## src/rtl/neuron_accumulator.sv

```systemverilog
// Neuron accumulator: bias + NUM_INPUTS sign-magnitude products, saturated after every add.
// Optional macro RELU_EN clamps negative final sums to zero on the result port.
module neuron_accumulator #(
  parameter int WIDTH      = 16,
  parameter int INT        = 6,
  parameter int FRAC       = 10,
  parameter int NUM_INPUTS = 2
) (
  input  logic             clk,
  input  logic             rst,
  input  logic             start,
  input  logic [WIDTH-1:0] bias,
  input  logic             prod_valid,
  input  logic [WIDTH-1:0] prod,
  input  logic             prod_ovf,
  output logic             prod_ready,
  output logic             out_valid,
  input  logic             out_ready,
  output logic [WIDTH-1:0] result,
  output logic             ovf
);

  if (INT + FRAC != WIDTH) begin : g_bad_fmt
    $error("neuron_accumulator: INT + FRAC must equal WIDTH");
  end

  localparam int AW = WIDTH + 1;
  localparam int CW = (NUM_INPUTS > 1) ? $clog2(NUM_INPUTS) : 1;

  typedef logic signed [AW-1:0] acc_t;
  typedef enum logic [1:0] {IDLE, ACCUM, DONE} state_t;

  localparam acc_t MAXV = acc_t'({2'b00, {(WIDTH-1){1'b1}}});
  localparam acc_t MINV = -MAXV;
  localparam logic [CW-1:0] LAST = CW'(NUM_INPUTS - 1);

  // -0 maps to 0 naturally since only the magnitude is negated
  function automatic acc_t sm2tc(input logic [WIDTH-1:0] x);
    acc_t m;
    m = acc_t'({2'b00, x[WIDTH-2:0]});
    return x[WIDTH-1] ? -m : m;
  endfunction

  state_t        state, nxt;
  acc_t          acc, sum, sat;
  logic [CW-1:0] cnt;
  logic          load, accept, clamp;
  logic [AW-1:0] mag;
  logic [1:0]    unused_mag;

  always_ff @(posedge clk or posedge rst) begin
    if (rst) state <= IDLE;
    else     state <= nxt;
  end

  always_comb begin
    nxt        = state;
    load       = 1'b0;
    accept     = 1'b0;
    prod_ready = 1'b0;
    out_valid  = 1'b0;
    case (state)
      IDLE: begin
        if (start) begin
          load = 1'b1;
          nxt  = ACCUM;
        end
      end
      ACCUM: begin
        prod_ready = 1'b1;
        if (prod_valid) begin
          accept = 1'b1;
          if (cnt == LAST) nxt = DONE;
        end
      end
      DONE: begin
        out_valid = 1'b1;
        if (out_ready) begin
          load = start;
          nxt  = start ? ACCUM : IDLE;
        end
      end
      default: nxt = IDLE;
    endcase
  end

  // Saturating add; acc is always within +/-MAXV so AW bits cannot wrap
  always_comb begin
    sum   = acc + sm2tc(prod);
    sat   = sum;
    clamp = 1'b0;
    if (sum > MAXV) begin
      sat   = MAXV;
      clamp = 1'b1;
    end else if (sum < MINV) begin
      sat   = MINV;
      clamp = 1'b1;
    end
  end

  always_ff @(posedge clk or posedge rst) begin
    if (rst) begin
      acc <= '0;
      cnt <= '0;
      ovf <= 1'b0;
    end else if (load) begin
      acc <= sm2tc(bias);
      cnt <= '0;
      ovf <= 1'b0;
    end else if (accept) begin
      acc <= sat;
      cnt <= cnt + CW'(1);
      ovf <= ovf | prod_ovf | clamp;
    end
  end

  // Negative acc is never zero, so the sign bit never produces -0
  always_comb begin
    mag        = acc[AW-1] ? -acc : acc;
    unused_mag = mag[AW-1:WIDTH-1];
`ifdef RELU_EN
    result     = acc[AW-1] ? '0 : {1'b0, mag[WIDTH-2:0]};
`else
    result     = {acc[AW-1], mag[WIDTH-2:0]};
`endif
  end

endmodule

```

## config.mk

```make
export PLATFORM = asap7
export DESIGN_NAME = neuron_accumulator
export DESIGN_NICKNAME = d
export VERILOG_FILES = /design/src/rtl/neuron_accumulator.sv
export SDC_FILE = /design/constraint.sdc
export NUM_CORES = 1
export LEC_CHECK = 0
export BUFFER_PORTS_ARGS = -buffer_cell BUFx2_ASAP7_75t_R
export CORE_MARGIN = 1
export CORE_UTILIZATION = 35
export CORNER = TC
export CTS_CLUSTER_DIAMETER = 20
export CTS_CLUSTER_SIZE = 24
export DETAILED_ROUTE_END_ITERATION = 10
export GPL_TIMING_DRIVEN = 1
export PLACE_DENSITY = 0.58
export SYNTH_ARGS = -nofsm -noshare
export SYNTH_HDL_FRONTEND = slang
export SYNTH_SLANG_ARGS = --single-unit
```

## constraint.sdc

```tcl
# times in ps, capacitances in fF
create_clock -name clk -period 530 [get_ports clk]
set_clock_uncertainty 5 [all_clocks]
set_input_delay 26.5 -clock clk [delete_from_list [all_inputs] [get_ports clk]]
set_output_delay 26.5 -clock clk [all_outputs]
set_load 1 [all_outputs]
```

==> qor.csv, run 1 <==
stage,metric,value,unit
run_status,run_status,"finished, final reports clean",
routing,sum_of_m4_wire_segment_lengths_after_detailed_routing,86,um
timing,hold_viol,0,
clock_network,postCtsSetupRepairBufs,0,
worst_hold_path,hold_class,in2reg,
clock_network,cts_buffers,3,
setup_path,worstSetupPathType,reg2reg,
setup_path,path_max_fanout,7,
floorplanning,die_w,14.66,um
power_and_ir_drop,p_total,0.0008208,W
synth,async_flop_share,100.0,%
timing,maxSlewViolCount,0,
place,placedInstanceArea,62.02,sq um
routing,wl_m2,492,um
synth,ys_dominant_reg_cell,DFFASRHQNx1,
routing,routed_wl,1.270,mm
global_route,grt.total_usage,7.177,%
routing,detail_route.wl_per_cell,2.079,um
place,dp_hpwl,1.041,mm
power_and_ir_drop,pwr_density,13090,nW/um^2
timing,clock_period_minus_worst_slack,486.1,ps
timing,achievable_frequency,2057,MHz
final_layout,post_layout_nonfiller_instances,611,
power_and_ir_drop,share_seq_of_total_power,14.4,%
final_layout,utilization,40.14,%
floorplanning,die-height,14.66,um
final_layout,mostFrequentLayoutCells,"BUFx2, XNOR2x2, AO21x1",
routing,drc,0,
clock_network,tritoncts_clock_tree,built,
floorplanning,floorplan.core_area,156.3,sq um
clock_network,cts.sinks,20,
setup_path,critical_path_arrival,517,ps
floorplanning,die_area,214.9,sq um
timing,final-setup-viol-count,0,
timing,slew_headroom,44.76,%
final_layout,drive_gt1_share,46.82,%
global_route,grt_start_max_net_pins,31,
synth,synth_seq_cells,20,
timing,fin_crit_sh,91.72,%
synth,combined_area_of_all_synthesized_cells,56.09,sq um
timing,setup_total_negative_slack,0,ps
synth,cell_count_after_synthesis,458,
setup_path,reg2reg_setup_slack,44,ps
power_and_ir_drop,cellInternalPower,0.0004485,W
setup_path,critPathRequiredTime,561,ps
worst_hold_path,holdPathStages,3,
global_route,globalRoute.totalOverflow,0,
setup_path,rr_endpoint,acc[2],
global_route,first_global_vias,4085,
final_layout,finalInstanceArea,62.72,sq um
routing,m3_length,650,um
power_and_ir_drop,vdd_ir_drop_max,2632,uV
routing,route.top_layer_used,M5,
routing,via_per_inst,7.182,
clock_network,cts_max_level,1,
floorplanning,io-pin-count,57,
power_and_ir_drop,comb_power_share,81.8,%
synth,post_synth_num_cell_types,40,
final_layout,diodes,0,
power_and_ir_drop,power.net_switching,0.0003723,W
clock_network,clock_latency,53,ps
place,place_congestion,0.5422,
setup_path,critPathLaunchType,flop,
timing,worst_slew_pin_slew,176.8,ps
clock_network,cts-root-to-sink-buffers,2,
clock_network,clkSlewWorstSetupHoldPaths,24,ps
final_layout,syn2layout_area_growth,11.83,%
place,place.port_buffers,56,
routing,antenna_violating_nets_post_route,0,
setup_path,critical_path.endpoint_type,flop,
floorplanning,std_cell_rows,46,
routing,drt_iter0_drc,82,
place,dp_cells,604,
power_and_ir_drop,p_leak,42.62,nW
final_layout,finish.net_count,559,
worst_hold_path,holdPathEnd,acc[10],
setup_path,reg2reg_from,acc[0],
worst_hold_path,min-delay-start,bias[10],
routing,total_via_count_in_the_routed_design,4388,
synth,synth-seq-area-share,13.52,%
timing,grt_setup_unrepaired,false,
final_layout,commonest_non_fill_non_tap_cell_in_the_layout,BUFx2,
synth,synth.yosys.warnings,1,
power_and_ir_drop,part_of_the_total_power_dissipated_in_the_clock_network,3.8,%
routing,drtPass1Iterations,3,
setup_path,worst-r2r-cell-count,14,
job,drv.max_cap_violation_count,0,
global_route,grt_pass1_wl,2.000,mm
clock_network,cts_root_buffer,BUFx4,
power_and_ir_drop,swShare,45.35,%
floorplanning,floorplan.initialDensity,35.89,%
synth,mean_post_synth_cell_area,0.1225,sq um
## power groups by stage
stage | Combinational (W) | Sequential (W) | Clock, W
after global routing | 0.000704 | 0.000122 | 0.0000326
after global placement | 0.000668 | 0.000120 | 0
after detailed placement | 0.000671 | 0.000120 | 0
after CTS | 0.000674 | 0.000119 | 0.0000311
after floorplan | 0.000593 | 0.0000972 | 0
final | 0.000671 | 0.000118 | 0.0000313
## cell type report
class                           count  area (sq um)
Inverter                           28         1.225
Timing Repair Buffer               74         5.672
Sequential cell                    20         7.582
Clock buffer                        4        0.4811
Tie cell                           20        0.8748
Tap cell                           92         2.683
Multi-Input combinational cell    373         44.21
Fill cell                         846         93.55
## cell usage after synthesis, drive strengths merged, types with 5 or more instances
| cell type | n | share of area [%] |
|---|---|---|
| OR2 | 9 | 1.4 |
| OA211 | 13 | 2.7 |
| AND2 | 28 | 4.4 |
| AND3 | 15 | 2.3 |
| MAJ | 7 | 1.6 |
| XNOR2 | 59 | 17 |
| AO21 | 40 | 6.3 |
| AOI21 | 12 | 2.5 |
| OAI21 | 14 | 2.9 |
| NOR2 | 24 | 3.7 |
| INV | 28 | 2.2 |
| AO221 | 5 | 1.3 |
| DFFASRHQN | 20 | 14 |
| XOR2 | 13 | 3.7 |
| AND4 | 5 | 0.91 |
| OR4 | 13 | 2.4 |
| NAND2 | 21 | 3.4 |
| AOI211 | 10 | 3.1 |
| AND5 | 5 | 1.0 |
| BUF | 36 | 5.4 |
| OR3 | 15 | 2.3 |
| OA21 | 24 | 4.4 |
| OAI22 | 5 | 1.3 |
| AO22 | 7 | 1.6 |
| OA31 | 9 | 3.5 |
| OR5 | 6 | 1.2 |
## worst max-delay path by stage
| stage | start | to | cells after the start |
|---|---|---|---|
| final | acc[0] | acc[2] | 14 |
| after detailed placement | prod[0] | acc[4] | 15 |
| after global routing | acc[0] | acc[2] | 14 |
| after floorplan | acc[0] | acc[0] | 13 |
| after CTS | acc[0] | acc[2] | 14 |
| after global placement | prod[0] | acc[4] | 15 |
## metal layers
metal / up-vias / GRT usage, %
M1: 1729 / -
M2: 2416 / 16.27
M3: 204 / 15.40
M4: 39 / 1.247
M5: 0 / 1.590
M6: 0 / 0
M7: - / 0
## worst max-delay path, stage by stage, from the launching register on
cell         delay, ps
DFFASRHQNx1         64
INVx1               23
NAND2x1             19
FAx1                34
INVx1               19
OA22x2              29
AO221x1             35
NAND2x1             26
AO32x1              35
OA21x2              31
OA21x2              36
NOR2x1              29
BUFx3               32
OA211x2             34
OAI22x1             15
## timing repair
item                      4_1_cts  5_1_grt
hold endpoints to repair        2        0
hold buffers                    3        0
resized for setup               0        0
## cell families after synthesis
group                      share of synthesized area, %
AOI/OAI and AO/OA                                 31.89
xor gates and xnor gates                          20.64
adders and majority gates                         2.002
buffers and inverters                             7.590
DFF                                               13.52
other                                           0.07798
and+or+nand+nor                                   24.28
## per-stage QoR
step           hold slack (ps)  setup WS, ps
6_report                 2.863         43.89
5_1_grt                  4.115         24.12
4_1_cts                  4.117         46.59
3_5_place_dp             52.27         17.10
3_3_place_gp             52.64         22.76
2_1_floorplan            32.43         57.59
## flip-flops by register name (all words and copies together), names as in the netlist
signal and cells:
acc 16, cnt 1, state 2, ovf 1
Power figures use the tool's default switching activity.
==> inputs of run 2 (changes only) <==
==> constraint.sdc (replaced) <==
# times in ps, capacitances in fF
create_clock -name clk -period 480 [get_ports clk]
set_clock_uncertainty 5 [all_clocks]
set_input_delay 24 -clock clk [delete_from_list [all_inputs] [get_ports clk]]
set_output_delay 24 -clock clk [all_outputs]
set_load 1 [all_outputs]
==> qor.csv, run 2 (synthesis results as in run 1) <==
stage,metric,value,unit,change
worst_hold_path,min-delay-start,bias[10],,
final_layout,multi_input_gate_area_in_the_final_layout,44.21,sq um,unchanged
job,drv.max_cap_violation_count,0,,unchanged
routing,antenna_violating_nets_post_route,0,,unchanged
final_layout,mostFrequentLayoutCells,"BUFx2, XNOR2x2, AO21x1",,
place,place.port_buffers,56,,unchanged
timing,clock_period_minus_worst_slack,463.7,ps,-22.41 ps
floorplanning,std_cell_rows,46,,unchanged
timing,slew_headroom,41.51,%,-3.3 points
final_layout,num-fill-cells,836,,-1.2%
clock_network,cts_repair_resizes,0,,unchanged
clock_network,clkSlewWorstSetupHoldPaths,24,ps,about the same
timing,worst_hold_slack,3.091,ps,+0.2283 ps
setup_path,rr_endpoint,acc[0],,
floorplanning,die_area,214.9,sq um,unchanged
timing,worst_slew_pin_slew,187.2,ps,+10.42 ps
clock_network,cts_buffers,3,,unchanged
setup_path,reg2reg_from,acc[0],,
final_layout,largest_register_ff_count,16,,unchanged
setup_path,critical_path.endpoint_type,flop,,
setup_path,critical_path_arrival,497,ps,-21 ps
clock_network,cts_root_buffer,BUFx4,,
final_layout,finish.net_count,583,,+4.3%
global_route,grt_pass1_wl,2.070,mm,+3.5%
timing,crit_path_setup_slack_layout,16.31,ps,-27.59 ps
clock_network,cts.sinks,20,,unchanged
setup_path,worst-r2r-cell-count,13,,-1
floorplanning,io-pin-count,57,,unchanged
setup_path,path_max_fanout,3,,-4
worst_hold_path,holdPathStages,3,,unchanged
final_layout,commonest_non_fill_non_tap_cell_in_the_layout,BUFx2,,
final_layout,diodes,0,,unchanged
global_route,globalRoute.totalOverflow,0,,unchanged
routing,detail_route.wl_per_cell,2.058,um,-0.98%
floorplanning,die_w,14.66,um,unchanged
timing,final-setup-viol-count,0,,unchanged
timing,grt_setup_unrepaired,false,,
place,place_congestion,0.5587,,+3.0%
clock_network,cts-root-to-sink-buffers,2,,unchanged
floorplanning,floorplan.initialDensity,35.89,%,unchanged
place,dpl_worst_slack,-4.055,ps,-21.15 ps
timing,fin_crit_sh,96.60,%,+4.9 points
routing,drt_iter0_drc,121,,+48%
floorplanning,die-height,14.66,um,unchanged
clock_network,cts_max_level,1,,unchanged
final_layout,syn2layout_area_growth,15.68,%,
final_layout,largest-register,acc,,
setup_path,critPathLaunchType,flop,,
power_and_ir_drop,vdd_ir_drop_max,3299,uV,+25%
final_layout,post_layout_nonfiller_instances,635,,+3.9%
routing,total_via_count_in_the_routed_design,4559,,+3.9%
global_route,grt.total_usage,7.391,%,+0.21 points
power_and_ir_drop,pwr_density,14490,nW/um^2,+11%
timing,hold_viol,0,,unchanged
floorplanning,floorplan.core_area,156.3,sq um,unchanged
global_route,grt_start_max_net_pins,31,,unchanged
timing,achievable_frequency,2157,MHz,+4.8%
routing,routed_wl,1.307,mm,+2.9%
power_and_ir_drop,p_leak,45.62,nW,+7.0%
global_route,first_global_vias,4258,,+4.2%
clock_network,clock_latency,53,ps,about the same
worst_hold_path,hold_class,in2reg,,
routing,via_per_inst,7.180,,about the same
place,dp_hpwl,1.080,mm,+3.7%
power_and_ir_drop,p_total,0.0009404,W,+15%
setup_path,critPathRequiredTime,513,ps,-48 ps
clock_network,tritoncts_clock_tree,built,,
routing,drtPass1Iterations,4,,+1
final_layout,drive_gt1_share,49.17,%,+2.4 points
final_layout,seqCellArea,7.582,sq um,unchanged
worst_hold_path,holdPathEnd,acc[10],,
timing,maxSlewViolCount,0,,unchanged
run_status,run_status,"finished, final reports clean",,
place,dp_cells,628,,+4.0%
setup_path,reg2reg_setup_slack,16,ps,-28 ps
routing,drc,0,,unchanged
final_layout,largest_registers,"acc: 16 flops, state: 2 flops",,
setup_path,worstSetupPathType,reg2reg,,
==> run 2: timing repair <==
item / in CTS / in global routing
endpoints found under the hold margin: 2 / 0
hold buffers: 3 / 0
setup buffers: 0 / 0
endpoints found under the setup margin: 0 / 0
==> run 2: power by group <==
part            total, W  switching (W)  leakage, nW  internal (W)
logic           0.000783       0.000367         41.4      0.000416
registers       0.000123      0.0000353         3.60     0.0000873
clock network  0.0000345      0.0000162        0.597     0.0000183
total           0.000940       0.000418         45.6      0.000522
==> run 2: through the flow <==
stage	util (%)	TNS (ps)	area, sq um
2_1_floorplan	-	0	56.92
3_3_place_gp	41.07	-7.514	64.18
3_5_place_dp	41.07	-4.055	64.18
4_1_cts	41.52	0	64.88
5_1_grt	41.52	0	64.88
6_report	41.52	0	64.88
==> run 2: per-layer routing <==
| layer | global-route usage [%] | up-vias | wire (um) |
|---|---|---|---|
| M1 | - | 1777 | - |
| M5 | 1.435 | 0 | 37 |
| M7 | 0 | - | 0 |
| M6 | 0 | 0 | 0 |
| M4 | 1.675 | 37 | 90 |
| M2 | 16.31 | 2533 | 505 |
| M3 | 16.09 | 212 | 674 |
==> run 2: worst max-delay path by stage <==
stage                     startpoint  endpoint  slack (ps)
after global routing          acc[0]    acc[0]           1
after floorplan               acc[0]    acc[0]           8
after CTS                     acc[0]    acc[0]          16
after global placement       prod[0]    acc[0]          -8
final                         acc[0]    acc[0]          16
after detailed placement     prod[0]    acc[0]          -4
==> run 2: critical path: stages (launching register included) <==
cell and delay (ps):
DFFASRHQNx1 64, INVx1 19, NAND2x1 18, FAx1 29
INVx1 18, OA22x2 28, AO221x1 35, AND2x2 25
XNOR2x2 31, AND5x1 42, AND4x1 31, AND5x1 41
AO21x1 30, AO221x1 32
==> run 2: cell type report <==
type	count	share of cell area, %
inverters	28	1.888
tie cells	20	1.348
well taps	92	4.135
repair buffers	98	12.07
multi-input cells	373	68.13
clock buffers	4	0.7416
flip-flops and latches	20	11.69
